### config.mk
export PLATFORM = asap7
export DESIGN_NAME = bus_cycle_controller
export DESIGN_NICKNAME = d
export VERILOG_FILES = /design/src/rtl/v68k_bus_pkg.sv /design/src/rtl/dtack_watchdog.sv /design/src/rtl/bus_cycle_controller.sv
export SDC_FILE = /design/constraint.sdc
export NUM_CORES = 1
export LEC_CHECK = 0
export ABC_CLOCK_PERIOD_IN_PS = 210
export BUFFER_PORTS_ARGS = -buffer_cell BUFx3_ASAP7_75t_R
export CAP_MARGIN = 10
export CORE_UTILIZATION = 50
export CORNER = BC
export DETAILED_ROUTE_END_ITERATION = 10
export HOLD_SLACK_MARGIN = 5.0
export PLACE_DENSITY = 0.77
export SYNTH_ARGS = -nofsm -noshare
export SYNTH_HDL_FRONTEND = slang
export SYNTH_SLANG_ARGS = --single-unit
export TNS_END_PERCENT = 5
### constraint.sdc
# times in ps, capacitances in fF
create_clock -name CLK -period 210 [get_ports CLK]
set_input_delay 10.5 -clock CLK [delete_from_list [all_inputs] [get_ports CLK]]
set_output_delay 10.5 -clock CLK [all_outputs]
set_load 2 [all_outputs]
### src/rtl/v68k_bus_pkg.sv
// Shared types and pin-level constants for the V68k bus cycle controller.
package v68k_bus_pkg;

  // Bus cycle phases; StGrant/StHeld are only reachable with BUS_ARB_EN.
  typedef enum logic [2:0] {
    StIdle,
    StAddr,
    StStrobe,
    StWait,
    StLatch,
    StDone,
    StGrant,
    StHeld
  } bus_state_e;

  localparam logic SIZE_BYTE = 1'b0;
  localparam logic SIZE_WORD = 1'b1;

  localparam logic DS_ON     = 1'b0;
  localparam logic DS_OFF    = 1'b1;
  localparam logic AS_STROBE = 1'b0;
  localparam logic AS_OFF    = 1'b1;
  localparam logic RW_READ   = 1'b1;
  localparam logic RW_WRITE  = 1'b0;

  // A word access at an odd byte address is an address error.
  function automatic logic odd_word(input logic size, input logic a0);
    return (size == SIZE_WORD) && a0;
  endfunction

endpackage

### src/rtl/dtack_watchdog.sv
// Saturating 8-bit wait-state counter; tc_o flags the configured limit (Limit=0 disables).
module dtack_watchdog #(
  parameter int unsigned Limit = 64
) (
  input  logic clk_i,
  input  logic rst_ni,
  input  logic clr_i,
  input  logic en_i,
  output logic tc_o
);

  localparam logic [7:0] LimitW = 8'(Limit);

  logic [7:0] count_q, count_d;

  // Clear dominates; otherwise count up and hold at all-ones.
  always_comb begin
    count_d = count_q;
    if (clr_i) begin
      count_d = 8'd0;
    end else if (en_i && (count_q != 8'hFF)) begin
      count_d = count_q + 8'd1;
    end
  end

  // Counter register.
  always_ff @(posedge clk_i or negedge rst_ni) begin
    if (!rst_ni) begin
      count_q <= 8'd0;
    end else begin
      count_q <= count_d;
    end
  end

  assign tc_o = (LimitW != 8'd0) && (count_q == LimitW);

endmodule

### src/rtl/bus_cycle_controller.sv
// 68000-style asynchronous bus cycle sequencer (S0-S7) with DTACK/BERR handshake and
// watchdog. Optional bus arbitration is enabled by defining BUS_ARB_EN.
module bus_cycle_controller
  import v68k_bus_pkg::*;
#(
  parameter int unsigned DTACK_TIMEOUT = 64
) (
  input  logic        CLK,
  input  logic        RESET,
  input  logic        req,
  input  logic        req_rw,
  input  logic [23:0] req_addr,
  input  logic        req_size,
  input  logic [15:0] req_wdata,
  input  logic [2:0]  req_fc,
  output logic        ack,
  output logic [15:0] rdata,
  output logic        berr,
  output logic        aerr,
  output logic        busy,
  output logic [22:0] A,
  output logic [2:0]  FC,
  output logic        AS,
  output logic        UDS,
  output logic        LDS,
  output logic        RW,
  output logic [15:0] D_OUT,
  output logic        D_OE,
  input  logic [15:0] D_IN,
  input  logic        DTACK,
  input  logic        BERR,
  input  logic        BR,
  input  logic        BGACK,
  output logic        BG,
  output logic        BUS_OE
);

  bus_state_e state_q, state_d;

  // Captured request.
  logic        cyc_rw_q, cyc_rw_d;
  logic [23:0] cyc_addr_q, cyc_addr_d;
  logic        cyc_size_q, cyc_size_d;
  logic [15:0] cyc_wdata_q, cyc_wdata_d;
  logic [2:0]  cyc_fc_q, cyc_fc_d;

  // Registered outputs.
  logic        ack_q, ack_d;
  logic [15:0] rdata_q, rdata_d;
  logic        berr_q, berr_d;
  logic        aerr_q, aerr_d;
  logic        busy_q, busy_d;
  logic [22:0] a_q, a_d;
  logic [2:0]  fc_q, fc_d;
  logic        as_q, as_d;
  logic        uds_q, uds_d;
  logic        lds_q, lds_d;
  logic        rw_q, rw_d;
  logic [15:0] d_out_q, d_out_d;
  logic        d_oe_q, d_oe_d;

  logic wd_tc;
  logic arb_br;
  logic arb_bgack;
  logic odd_d;
  logic uds_en, lds_en;

`ifdef BUS_ARB_EN
  assign arb_br    = ~BR;
  assign arb_bgack = ~BGACK;
`else
  logic unused_arb;
  assign arb_br     = 1'b0;
  assign arb_bgack  = 1'b0;
  assign unused_arb = ^{BR, BGACK};
`endif

  dtack_watchdog #(
    .Limit(DTACK_TIMEOUT)
  ) u_watchdog (
    .clk_i (CLK),
    .rst_ni(RESET),
    .clr_i (state_q != StWait),
    .en_i  (state_q == StWait),
    .tc_o  (wd_tc)
  );

  // Next-state, request capture, and cycle result flags.
  always_comb begin
    state_d     = state_q;
    cyc_rw_d    = cyc_rw_q;
    cyc_addr_d  = cyc_addr_q;
    cyc_size_d  = cyc_size_q;
    cyc_wdata_d = cyc_wdata_q;
    cyc_fc_d    = cyc_fc_q;
    rdata_d     = rdata_q;
    berr_d      = 1'b0;
    aerr_d      = 1'b0;
    unique case (state_q)
      StIdle: begin
        if (arb_br) begin
          state_d = StGrant;
        end else if (req) begin
          cyc_rw_d    = req_rw;
          cyc_addr_d  = req_addr;
          cyc_size_d  = req_size;
          cyc_wdata_d = req_wdata;
          cyc_fc_d    = req_fc;
          state_d     = StAddr;
        end
      end
      StAddr: begin
        if (odd_word(cyc_size_q, cyc_addr_q[0])) begin
          aerr_d  = 1'b1;
          state_d = StDone;
        end else begin
          state_d = StStrobe;
        end
      end
      StStrobe: state_d = StWait;
      StWait: begin
        // BERR outranks DTACK, which outranks the watchdog.
        if (!BERR) begin
          berr_d  = 1'b1;
          state_d = StDone;
        end else if (!DTACK) begin
          state_d = StLatch;
        end else if (wd_tc) begin
          berr_d  = 1'b1;
          state_d = StDone;
        end
      end
      StLatch: begin
        if (cyc_rw_q == RW_READ) begin
          if (cyc_size_q == SIZE_WORD) begin
            rdata_d = D_IN;
          end else if (cyc_addr_q[0]) begin
            rdata_d = {8'h00, D_IN[7:0]};
          end else begin
            rdata_d = {8'h00, D_IN[15:8]};
          end
        end
        state_d = StDone;
      end
      StDone:  state_d = arb_br ? StGrant : StIdle;
      StGrant: if (arb_bgack) state_d = StHeld;
      StHeld:  if (!arb_bgack) state_d = StIdle;
      default: state_d = StIdle;
    endcase
  end

  // Pin values for the phase being entered, so every output comes straight from a flop.
  always_comb begin
    odd_d   = odd_word(cyc_size_d, cyc_addr_d[0]);
    uds_en  = (cyc_size_d == SIZE_WORD) || !cyc_addr_d[0];
    lds_en  = (cyc_size_d == SIZE_WORD) || cyc_addr_d[0];
    a_d     = a_q;
    fc_d    = fc_q;
    as_d    = AS_OFF;
    uds_d   = DS_OFF;
    lds_d   = DS_OFF;
    rw_d    = RW_READ;
    d_out_d = d_out_q;
    d_oe_d  = 1'b0;
    ack_d   = (state_d == StDone);
    busy_d  = (state_d != StIdle);
    unique case (state_d)
      StAddr: begin
        if (!odd_d) begin
          a_d  = cyc_addr_d[23:1];
          fc_d = cyc_fc_d;
          rw_d = cyc_rw_d;
        end
      end
      StStrobe: begin
        as_d = AS_STROBE;
        rw_d = cyc_rw_d;
        if (cyc_rw_d == RW_READ) begin
          uds_d = uds_en ? DS_ON : DS_OFF;
          lds_d = lds_en ? DS_ON : DS_OFF;
        end else begin
          d_oe_d  = 1'b1;
          d_out_d = (cyc_size_d == SIZE_WORD) ? cyc_wdata_d
                                              : {cyc_wdata_d[7:0], cyc_wdata_d[7:0]};
        end
      end
      StWait, StLatch: begin
        as_d   = AS_STROBE;
        rw_d   = cyc_rw_d;
        uds_d  = uds_en ? DS_ON : DS_OFF;
        lds_d  = lds_en ? DS_ON : DS_OFF;
        d_oe_d = (cyc_rw_d == RW_WRITE);
      end
      StDone: begin
        // An aborted odd access never drove the bus, so it leaves RW/D alone.
        rw_d   = odd_d ? RW_READ : cyc_rw_d;
        d_oe_d = !odd_d && (cyc_rw_d == RW_WRITE);
      end
      default: ;
    endcase
  end

  // State, captured request and registered outputs.
  always_ff @(posedge CLK or negedge RESET) begin
    if (!RESET) begin
      state_q     <= StIdle;
      cyc_rw_q    <= RW_READ;
      cyc_addr_q  <= 24'h0;
      cyc_size_q  <= SIZE_BYTE;
      cyc_wdata_q <= 16'h0;
      cyc_fc_q    <= 3'h0;
      ack_q       <= 1'b0;
      rdata_q     <= 16'h0;
      berr_q      <= 1'b0;
      aerr_q      <= 1'b0;
      busy_q      <= 1'b0;
      a_q         <= 23'h0;
      fc_q        <= 3'h0;
      as_q        <= AS_OFF;
      uds_q       <= DS_OFF;
      lds_q       <= DS_OFF;
      rw_q        <= RW_READ;
      d_out_q     <= 16'h0;
      d_oe_q      <= 1'b0;
    end else begin
      state_q     <= state_d;
      cyc_rw_q    <= cyc_rw_d;
      cyc_addr_q  <= cyc_addr_d;
      cyc_size_q  <= cyc_size_d;
      cyc_wdata_q <= cyc_wdata_d;
      cyc_fc_q    <= cyc_fc_d;
      ack_q       <= ack_d;
      rdata_q     <= rdata_d;
      berr_q      <= berr_d;
      aerr_q      <= aerr_d;
      busy_q      <= busy_d;
      a_q         <= a_d;
      fc_q        <= fc_d;
      as_q        <= as_d;
      uds_q       <= uds_d;
      lds_q       <= lds_d;
      rw_q        <= rw_d;
      d_out_q     <= d_out_d;
      d_oe_q      <= d_oe_d;
    end
  end

`ifdef BUS_ARB_EN
  logic bg_q, bg_d;
  logic bus_oe_q, bus_oe_d;

  // Grant outputs follow the arbitration phase being entered.
  always_comb begin
    bg_d     = (state_d != StGrant);
    bus_oe_d = !((state_d == StGrant) || (state_d == StHeld));
  end

  // Arbitration output registers.
  always_ff @(posedge CLK or negedge RESET) begin
    if (!RESET) begin
      bg_q     <= 1'b1;
      bus_oe_q <= 1'b1;
    end else begin
      bg_q     <= bg_d;
      bus_oe_q <= bus_oe_d;
    end
  end

  assign BG     = bg_q;
  assign BUS_OE = bus_oe_q;
`else
  assign BG     = 1'b1;
  assign BUS_OE = 1'b1;
`endif

  assign ack   = ack_q;
  assign rdata = rdata_q;
  assign berr  = berr_q;
  assign aerr  = aerr_q;
  assign busy  = busy_q;
  assign A     = a_q;
  assign FC    = fc_q;
  assign AS    = as_q;
  assign UDS   = uds_q;
  assign LDS   = lds_q;
  assign RW    = rw_q;
  assign D_OUT = d_out_q;
  assign D_OE  = d_oe_q;

endmodule

# Word-level counts from Yosys, hierarchy flattened
# Cells that the tools add are included.
# classes
addsub	1
multipliers	0
div	0
order_cmp	0
n_eq_ne	15
shift	0
n_mux	38
bitwise_logic	2
n_reduce_logical	18
# ops
cell	count
$mux W16	4
$mux W24	2
$mux W8	3
$mux W3	7
$pmux W3 S7	1
$eq A3 B3 Y1 const B	6
$mux W1	17
$eq A3 B2 Y1 const B	4
$add A8 B1 Y8 const B	1
$eq A8 B7 Y1 const B	1
$ne A8 B8 Y1 const B	1
$eq A3 B1 Y1 const B	2
$pmux W1 S2	3
$reduce_and A2 Y1	3
$reduce_or A2 Y1	3
$logic_and A1 B1 Y1	4
$logic_not A3 Y1	1
$ne A3 B2 Y1 const B	1
$pmux W1 S3	1
$reduce_bool A3 Y1	1
$reduce_or A3 Y1	1
$logic_not A1 Y1	2
$logic_or A1 B1 Y1	2
$not A1 Y1	2
$reduce_bool A2 Y1	1
# totals
register_bits	123
latchBits	0
ramBits	0
romBits	0
in_bits	68
out_inout_bits	69
elab_cells	94
mem_count	0

# Logic depth before layout (Yosys ltp)
# Gate-level depths: netlist of the first run.
# depth
ltp_word	8
ltp_mapped	8
depth_no_buf	6

# By module
# From an unflattened synthesis of the first run, not the netlist that was laid out.
# unflattened
hier_cells	489
area_unflattened_um2	69.182
# modules_own_cells
module	instances	cells_each	area_each_um2	seq_area_each_um2
bus_cycle_controller	1	446	62.621	33.738
dtack_watchdog	1	43	6.561	3.033

# Worst setup path before layout of the first run
# OpenSTA, ideal clock, no wires.
# synth_path
path_kind	reg2reg
start	register state_q[1]
end	register d_out_q[11] (netlist: D_OUT[11])
setup_ps	14.7
arrival_time_ps	186.7
required_time_ps	195.3
slack_ps	8.6
stages_incl_launch_ff	9
n_path_buf	3
synth_period_minus_slack_ps	201.4
cell_sequence	DFFASRHQNx1 BUFx6f INVx1 OR4x1 AO21x1 BUFx3 BUFx3 NAND2x1 OA21x2
# synth_via
elab_chain_cells	6
elab_cells_between_ends	21
classes_between	eq/ne (8); mux (9); bitwise (1); reduce/logical (3)
# synth_lines
element	line_no	source
from (decl)	bus_cycle_controller.sv:38	bus_state_e state_q, state_d;
from (signal assigned)	bus_cycle_controller.sv:206	state_q <= StIdle;
from (signal assigned)	bus_cycle_controller.sv:226	state_q <= state_d;
$mux W3	bus_cycle_controller.sv:128	end else if (wd_tc) begin
$mux W3	bus_cycle_controller.sv:126	end else if (!DTACK) begin
$mux W3	bus_cycle_controller.sv:123	if (!BERR) begin
$pmux W3 S7	bus_cycle_controller.sv:99	unique case (state_q)
$eq A3 B2 Y1	bus_cycle_controller.sv:167	unique case (state_d)
$reduce_and A2 Y1 (no source line)	--	
to (signal assigned)	bus_cycle_controller.sv:243	d_out_q <= d_out_d;
to (decl)	bus_cycle_controller.sv:59	logic [15:0] d_out_q, d_out_d;
# Parallel ways exist; a longest one is shown, timed or not.
# A chain may end at the register's enable or synchronous reset.

# Worst setup path after layout of the first run
# layout_path
start	register state_q[2]
end	register d_out_q[13] (netlist: D_OUT[13])
# Same word-level chain as after synthesis.

==> results.json, run 1 <==
{
  "status": "finished, violations left",
  "violations": "setup timing",
  "ys_seq_area_share_pct": 53.3,
  "clockBufferDepth": 2,
  "nFillCells": 626,
  "startpoint_type": "register",
  "ir_drop_v": 0.0121,
  "grt_pass1_wl_mm": 2.66,
  "core_um2": 136,
  "worstPathArrival_ps": 246,
  "worstSkewPairLatency_ps": 49,
  "swShare_pct": 36.1,
  "worstMarginPinSlew_ps": 180,
  "power_frac_comb_pct": 56.4,
  "post-dp-hpwl_mm": 1.12,
  "grt_util_all_layers_pct": 10.8,
  "setup-violations-final": 1,
  "rows": 43,
  "fin_crit_ps": 210,
  "syn_area_um2": 69.0,
  "cts-buffers-inserted": 9,
  "routed.top_layer": "M5",
  "gp_congestion": 0.551,
  "cts.htree.levels": 3,
  "totalPowerFinal_mw": 3.83,
  "via_per_inst": 6.13,
  "cts-root-buf": "BUFx4",
  "drc": 0,
  "m4_length_um": 152,
  "worstPathRequired_ps": 246,
  "power.leakage_nw": 52.6,
  "final_cells": 951,
  "pin_count": 137,
  "die_w_um": 13.7,
  "dr.pass1.iters": 3,
  "fin_crit_sh_pct": 100,
  "cts_tree": "done",
  "antenna_cells": 0,
  "grt_max_degree": 48,
  "fin_ws_ps": -0.294,
  "area_growth_pct": 43.6,
  "wl_mm": 1.64,
  "fmax_mhz": 4760,
  "crit_buf_inv": 1,
  "yosysMostFrequentCell": "DFFASRHQNx1",
  "drv_slew": 0,
  "max_stage_delay_ps": 58,
  "clock-sinks": 97,
  "dieArea_um2": 189,
  "fin_nets": 928,
  "synth_top_cell_by_area": "DFFASRHQNx1",
  "hp-class": "in -> reg",
  "yosysUniqueCellTypes": 32,
  "placed_cells": 807,
  "grt_pass1_vias": 5493,
  "slew_headroom_pct": 43.7,
  "netlist_instances": 488,
  "drt_iter0_drc": 153,
  "drt-m2-wl_um": 573,
  "cts_setup_buffers": 0,
  "rsz0062_at_grt": "yes",
  "port_buffers": 132,
  "yosys-top-cells-area": "DFFASRHQNx1 (53%), AO21x1 (7.4%), OA21x2 (6.9%)",
  "wl_per_cell_um": 1.73,
  "path_clk_slew_ps": 21,
  "async_flop_share_pct": 100,
  "seqPwrFrac_pct": 33.2,
  "ant_nets": 0,
  "wl_m3_um": 832,
  "synth_seq_cells": 97,
  "via_count": 5826,
  "p_sw_mw": 1.38,
  "hold_violations": 0,
  "ys_warn_count": 1,
  "powerDensity_nw_per_um2": 38600,
  "netlist_top_cells_count": "DFFASRHQNx1 (97), INVx1 (96), AO21x1 (58)",
  "final_layout_size_suffix_gt1_share_pct": 49.7,
  "intPower_mw": 2.45,
  "yosys_most_used_dff": "DFFASRHQNx1",
  "overflow": 0,
  "post-synth-top-area-fraction_pct": 53.3,
  "critPathKind": "reg -> reg",
  "start_util_pct": 50.7,
  "crit_fanout": 17,
  "end_kind": "register",
  "max-cap-violations": 0,
  "die_h_um": 13.7,
  "path_delay_family": "simple AND/OR/NAND/NOR gates",
  "crit_slowest_cell": "DFFASRHQNx1",
  "syn-mean-instance-area_um2": 0.141,
  "crit_path_cell_trace": "AND4x2 > BUFx6f > OR2x2 > AND4x1 > AO21x1 > OA21x2",
  "clockPowerShare_pct": 10.4,
  "finClkSkew_ps": 3.75
}
==> cells by family (layout without fill, tap and decap cells) <==
family,count (synthesis),after routing,share of synthesized area [%]
and+or+nand+nor,143,143,19.1
buffers and inverters,122,401,9.38
xor gates and xnor gates,3,3,0.697
other,1,99,0.0634
DFF,97,97,53.3
AOI/OAI and AO/OA,122,122,17.4
==> flip-flops by register name, summed over array words and instances, names as in the netlist <==
register,flops
UDS,1
berr,1
LDS,1
cyc_addr_q,1
state_q,3
AS,1
ack,1
RW,1
D_OE,1
aerr,1
u_watchdog.count_q,8
D_OUT,16
cyc_wdata_q,16
rdata,16
busy,1
FC,3
cyc_size_q,1
A,23
cyc_rw_q,1
==> cell usage in the layout, fill, tap and decap left out, types with 2 or more instances in the layout <==
| cell type | count |
|---|---|
| BUFx8 | 2 |
| AND4x1 | 12 |
| AND3x1 | 11 |
| BUFx6f | 7 |
| INVx3 | 2 |
| INVx4 | 2 |
| NAND2x1 | 25 |
| OA21x2 | 47 |
| OR2x2 | 28 |
| BUFx3 | 151 |
| BUFx2 | 129 |
| DFFASRHQNx1 | 97 |
| XOR2x2 | 2 |
| AND2x2 | 35 |
| OAI21x1 | 6 |
| NOR2x1 | 5 |
| BUFx4 | 9 |
| INVx1 | 96 |
| TIEHIx1 | 99 |
| NAND2x2 | 3 |
| OR4x1 | 15 |
| OR3x1 | 5 |
| AO21x1 | 57 |
| AOI21x1 | 2 |
| OA211x2 | 5 |
==> cell type report <==
type                            instances  area [um2]  area share (%)
Timing Repair Buffer                  287        23.7            23.9
Clock inverter                          4       0.321           0.324
Tap cell                               86        2.51            2.53
Sequential cell                        97        36.8            37.1
Clock buffer                           12        1.34            1.35
Tie cell                               99        4.33            4.37
Inverter                               98        4.36            4.40
Multi-Input combinational cell        268        25.8            26.1
==> worst min-delay path, stage by stage <==
cell    delay, ps
BUFx2          11
BUFx3          11
BUFx2          12
AND2x2         13
AO21x1         12
==> per-stage QoR <==
| stage | setup TNS, ps | setup slack (ps) | hold WS [ps] | area [um2] | util [%] |
|---|---|---|---|---|---|
| finish | -0.294 | -0.294 | 6.94 | 99.1 | 72.9 |
| global route | -17.7 | -5.02 | 5.09 | 99.1 | 72.9 |
| CTS | 0 | 0.655 | 5.08 | 98.9 | 72.7 |
| detailed placement | 0 | 0.212 | 26.5 | 88.0 | 64.7 |
| global placement | 0 | 3.17 | 26.1 | 88.0 | 64.7 |
| floorplan | 0 | 8.61 | -15.3 | 73.3 | - |
==> power by group through the flow <==
| stage | registers, mW | logic [mW] | clock network, mW |
|---|---|---|---|
| finish | 1.27 | 2.16 | 0.397 |
| global route | 1.28 | 2.25 | 0.421 |
| CTS | 1.27 | 2.14 | 0.403 |
| detailed placement | 1.29 | 2.04 | 0 |
| global placement | 1.29 | 2.02 | 0 |
| floorplan | 1.28 | 1.47 | 0 |
==> worst paths after layout <==
path | start | endpoint | slack, ps | cells after the start
max reg2reg | state_q[2] | D_OUT[13] | -0.3 | 6
max in group asynchronous | RESET | A[10] | 128 | 5
min reg2reg | u_watchdog.count_q[7] | u_watchdog.count_q[7] | 49 | 1
min in group asynchronous | RESET | D_OUT[2] | 8 | 5
max | state_q[2] | D_OUT[13] | -0.3 | 6
min | req_addr[20] | A[19] | 7 | 5
==> metal layers <==
| layer | GRT usage, % | vias up |
|---|---|---|
| M6 | 0 | 0 |
| M2 | 24.2 | 3131 |
| M3 | 22.3 | 403 |
| M4 | 2.19 | 95 |
| M7 | 0 | - |
| M1 | - | 2197 |
| M5 | 4.26 | 0 |
==> repair_timing <==
item | CTS | global route
hold buffers | 126 | 2
hold endpoints to repair | 133 | 2
setup endpoints to repair | 7 | 8
gates resized for setup | 2 | 1
pin swaps | 0 | 1
Note: power is estimated with default switching activity, not from simulation.
==> inputs of run 2 (changes only) <==
--- a/config.mk
+++ b/config.mk
@@ -12,7 +12,9 @@
 export CORNER = BC
 export DETAILED_ROUTE_END_ITERATION = 10
 export HOLD_SLACK_MARGIN = 5.0
-export PLACE_DENSITY = 0.77
+export MAX_ROUTING_LAYER = M5
+export PLACE_DENSITY_LB_ADDON = 0.05
+export SLEW_MARGIN = 15
 export SYNTH_ARGS = -nofsm -noshare
 export SYNTH_HDL_FRONTEND = slang
 export SYNTH_SLANG_ARGS = --single-unit
==> results.json, run 2 (synthesis results as in run 1) <==
{
  "area_growth_pct": 44.4,
  "final_common_cell": "BUFx3",
  "dr.pass1.iters": 3,
  "rsz0062_at_grt": "no",
  "grt_pass1_vias": 5463,
  "fmax_mhz": 4830,
  "path_clk_slew_ps": 20,
  "pre_cts_ws_ps": -1.01,
  "crit_slowest_cell": "DFFASRHQNx1",
  "clockBufferDepth": 2,
  "cts.htree.levels": 3,
  "grt_pass1_wl_mm": 2.58,
  "crit_path_cell_trace": "BUFx3 > NAND2x2 > OR4x1 > AO21x2 > BUFx6f > NAND2x1 > OA31x2",
  "clock-sinks": 97,
  "wl_mm": 1.59,
  "overflow": 0,
  "worstPathRequired_ps": 245,
  "powerDensity_nw_per_um2": 38500,
  "fin_ws_ps": 2.86,
  "drt_iter0_drc": 96,
  "fin_crit_sh_pct": 98.6,
  "hp-class": "in -> reg",
  "rows": 43,
  "power.leakage_nw": 53.3,
  "drv_slew": 0,
  "ir_drop_v": 0.0114,
  "post-dp-hpwl_mm": 1.08,
  "rrSetupSlack_ps": 3,
  "via_per_inst": 6.02,
  "via_count": 5759,
  "port_buffers": 132,
  "cts_tree": "done",
  "cts-root-buf": "BUFx4",
  "placed_cells": 815,
  "ant_nets": 0,
  "largest_reg_flops": 23,
  "drc": 0,
  "worstMarginPinSlew_ps": 162,
  "dieArea_um2": 189,
  "totalPowerFinal_mw": 3.84,
  "end_kind": "register",
  "grt_max_degree": 42,
  "start_util_pct": 50.7,
  "core_um2": 136,
  "final_layout_size_suffix_gt1_share_pct": 50.2,
  "max_stage_delay_ps": 54,
  "worstPathArrival_ps": 242,
  "setup-violations-final": 0,
  "die_w_um": 13.7,
  "startpoint_type": "register",
  "fin_crit_ps": 207,
  "hold_violations": 0,
  "die_h_um": 13.7,
  "gp_congestion": 0.596,
  "crit_fanout": 17,
  "antenna_cells": 0,
  "critPathKind": "reg -> reg",
  "worstSkewPairLatency_ps": 49,
  "status": "finished, final reports clean",
  "cts-buffers-inserted": 9,
  "final_cell_mix": "BUFx3 (164), BUFx2 (127), TIEHIx1 (99)",
  "path_delay_family": "flip-flops",
  "holdWs_ps": 7.43,
  "fin_nets": 937,
  "slew_headroom_pct": 49.4,
  "max-cap-violations": 0,
  "pin_count": 137,
  "final_cells": 957,
  "finClkSkew_ps": 3.35,
  "grt_util_all_layers_pct": 13.7,
  "crit_buf_inv": 2,
  "wl_per_cell_um": 1.66
}
## run 2: changes by cell type in the layout (fill, tap and decap cells not counted), sizes merged
cell  change
BUF       +9
INV       -4
OA21      +1
## run 2: final cells by class
cell class	count	area [um2]
inverter	98	4.37
timing repair buffer	295	24.3
clock buffer	13	1.47
sequential	97	36.8
tap	86	2.51
multi-input combinational	269	25.9
fill	709	36.4
tie	99	4.33
## run 2: worst reg2reg max path: stages, from the launching register on
cell         delay, ps
DFFASRHQNx1         54
BUFx3               19
NAND2x2             10
OR4x1               34
AO21x2              25
BUFx6f              20
NAND2x1             11
OA31x2              21
## run 2: final timing paths
check                        startpoint        end  depth (start not counted)
max reg2reg                  state_q[2]  D_OUT[15]                          7
min reg2reg                       A[12]      A[12]                          2
max in group asynchronous         RESET       berr                          5
min                        req_addr[23]      A[22]                          5
min in group asynchronous         RESET  rdata[13]                          5
max                          state_q[2]  D_OUT[15]                          7
## run 2: power breakdown
part / internal, mW / switching [mW] / total (mW)
clock network: 0.168 / 0.211 / 0.380
registers: 1.14 / 0.133 / 1.27
logic: 1.18 / 1.01 / 2.19
## run 2: metal layers
layer,global-route usage (%),share of wire (%),vias up,routed length (um)
M1,-,-,2214,-
M2,24.8,38,3085,610
M3,20.4,48,374,760
M4,3.06,9.5,86,151
M5,3.32,4.2,0,66
M6,-,0,0,0
M7,-,0,-,0
## run 2: stage by stage
stage          instance area, um2  setup TNS (ps)  util, %
6_report                     99.6               0     73.2
5_1_grt                      99.6               0     73.2
4_1_cts                      99.2           -1.15     72.9
3_5_place_dp                 88.6           -1.01     65.1
3_3_place_gp                 88.6               0     65.1
2_1_floorplan                73.3               0        -
## run 2: repair_timing
| action | CTS | global route |
|---|---|---|
| endpoints found under the setup margin | 15 | 18 |
| hold buffers | 124 | 1 |
| setup buffers | 0 | 3 |
| endpoints found under the hold margin | 125 | 1 |
| cloned | 1 | 0 |
| gates resized for setup | 0 | 4 |
| pin swaps | 0 | 3 |
==> inputs of run 3 (changes only) <==
--- a/config.mk
+++ b/config.mk
@@ -5,7 +5,7 @@
 export SDC_FILE = /design/constraint.sdc
 export NUM_CORES = 1
 export LEC_CHECK = 0
-export ABC_CLOCK_PERIOD_IN_PS = 210
+export ABC_CLOCK_PERIOD_IN_PS = 195
 export BUFFER_PORTS_ARGS = -buffer_cell BUFx3_ASAP7_75t_R
 export CAP_MARGIN = 10
 export CORE_UTILIZATION = 50
==> constraint.sdc (replaced) <==
# times in ps, capacitances in fF
create_clock -name CLK -period 195 [get_ports CLK]
set_input_delay 9.75 -clock CLK [delete_from_list [all_inputs] [get_ports CLK]]
set_output_delay 9.75 -clock CLK [all_outputs]
set_load 2 [all_outputs]
==> results.json, run 3 (synthesis results as in run 1) <==
{
  "status": "finished, violations left",
  "violations": "setup timing",
  "slew_headroom_pct": 51.6,
  "fin_ws_ps": -3.03,
  "swShare_pct": 36.6,
  "powerDensity_nw_per_um2": 41000,
  "hold_start": "req_addr[6]",
  "power_frac_comb_pct": 57.8,
  "max-cap-violations": 0,
  "wl_per_cell_um": 1.72,
  "finClkSkew_ps": 3.76,
  "multiInputGateArea_um2": 25.9,
  "cts-root-buf": "BUFx4",
  "worstPathArrival_ps": 234,
  "power.leakage_nw": 56.4,
  "pre_cts_ws_ps": -11.4,
  "rsz0062_at_grt": "yes",
  "post-dp-hpwl_mm": 1.14,
  "crit_fanout": 5,
  "grt_max_degree": 45,
  "reg2reg_depth": 7,
  "cts.htree.levels": 3,
  "hold_violations": 0,
  "holdPathStages": 5,
  "worstSkewPairLatency_ps": 50,
  "grt_pass1_vias": 5685,
  "clock-sinks": 97,
  "drt_iter0_drc": 113,
  "intPower_mw": 2.68,
  "gp_congestion": 0.598,
  "fin_crit_sh_pct": 102,
  "worstPathRequired_ps": 231,
  "via_per_inst": 6.02,
  "startpoint_type": "register",
  "final_cell_mix": "BUFx3 (172), BUFx2 (151), TIEHIx1 (99)",
  "port_buffers": 132,
  "drt-m2-wl_um": 618,
  "crit_slowest_cell": "DFFASRHQNx1",
  "p_sw_mw": 1.55,
  "fin_tns_setup_ps": -26.1,
  "die_h_um": 13.7,
  "largest_reg_flops": 23,
  "drv_slew": 0,
  "fmax_mhz": 5050,
  "rows": 43,
  "clockPowerShare_pct": 9.8,
  "pin_count": 137,
  "fin_nets": 974,
  "ir_drop_v": 0.0120,
  "fin_crit_ps": 198,
  "overflow": 0,
  "die_w_um": 13.7,
  "dieArea_um2": 189,
  "worstMarginPinSlew_ps": 155,
  "grt_pass1_wl_mm": 2.79,
  "dr.pass1.iters": 3,
  "core_um2": 136,
  "path_clk_slew_ps": 22,
  "final_layout_size_suffix_gt1_share_pct": 52.8,
  "clockBufferDepth": 2,
  "nFillCells": 697,
  "placed_area_um2": 89.4,
  "m4_length_um": 185,
  "cts-buffers-inserted": 9,
  "cts_tree": "done",
  "hp-class": "in -> reg",
  "routed.top_layer": "M5",
  "wl_mm": 1.72,
  "rrSetupSlack_ps": -3,
  "seqPwrFrac_pct": 32.4,
  "start_util_pct": 50.7,
  "worstHoldEndpoint": "A[5]",
  "final_common_cell": "BUFx3",
  "critPathKind": "reg -> reg",
  "totalPowerFinal_mw": 4.22,
  "via_count": 6001,
  "area_growth_pct": 49.2,
  "max_stage_delay_ps": 49,
  "drc": 0,
  "grt_util_all_layers_pct": 14.8,
  "setup-violations-final": 20,
  "timing.rr.end": "D_OUT[15]",
  "end_kind": "register",
  "regArea_um2": 36.8,
  "ant_nets": 0,
  "antenna_cells": 0,
  "crit_path_cell_trace": "BUFx3 > INVx2 > OR4x1 > AO21x2 > BUFx6f > NAND2x2 > OA31x2",
  "r2r-start": "state_q[1]",
  "fin_area_um2": 103,
  "wl_m3_um": 846
}
==> run 3: changes by cell type in the layout (fill, tap and decap cells not counted), sizes merged <==
cell	change
INV	+7
OA21	-1
BUF	+34
==> run 3: what timing repair did <==
item / in CTS / in global routing
pin swaps: 5 / 8
hold buffers: 145 / 5
setup buffers: 5 / 1
resized for setup: 7 / 5
setup endpoints to repair: 44 / 39
cloned: 2 / 0
endpoints found under the hold margin: 130 / 5
==> run 3: how the worst max path moves through the flow <==
stage,startpoint,end,slack (ps),cells past startpoint
after floorplan,state_q[2],D_OUT[15],-3,8
after global placement,state_q[1],RW,-8,6
after detailed placement,state_q[1],RW,-11,6
after CTS,state_q[2],UDS,-3,7
after global routing,state_q[1],RW,-7,8
final,state_q[1],D_OUT[15],-3,7
==> run 3: critical path, delay by kind of cell, from the launching register on <==
family | cells | cell delay (ps)
AO/OA/AOI/OAI | 2 | 50
buffers and inverters | 3 | 44
flip-flops | 1 | 49
AND/OR/NAND/NOR | 2 | 41
==> run 3: stage by stage <==
step / utilization [%] / hold slack [ps] / instances
2_1_floorplan: - / -16.0 / 586
3_3_place_gp: 65.7 / 25.3 / 823
3_5_place_dp: 65.7 / 25.7 / 823
4_1_cts: 75.2 / 5.02 / 991
5_1_grt: 75.7 / 5.13 / 997
6_report: 75.7 / 7.17 / 997
==> run 3: routing by layer <==
layer | vias to the layer above | track usage [%]
M1 | 2289 | -
M2 | 3174 | 26.8
M3 | 459 | 22.9
M4 | 79 | 2.19
M5 | 0 | 3.63
M6 | 0 | -
M7 | - | -
==> run 3: cell type report <==
class	instances	area share (%)
sequential	97	35.7
timing repair buffer	333	26.7
multi-input combinational	268	25.2
clock buffer	9	0.892
tie	99	4.20
tap	86	2.44
clock inverter	7	0.623
inverter	98	4.28
==> run 3: power by group through the flow <==
stage / clock network [mW] / logic [mW] / registers (mW)
2_1_floorplan: 0 / 1.59 / 1.37
3_3_place_gp: 0 / 2.23 / 1.39
3_5_place_dp: 0 / 2.25 / 1.40
4_1_cts: 0.415 / 2.41 / 1.37
5_1_grt: 0.438 / 2.54 / 1.39
6_report: 0.412 / 2.44 / 1.37
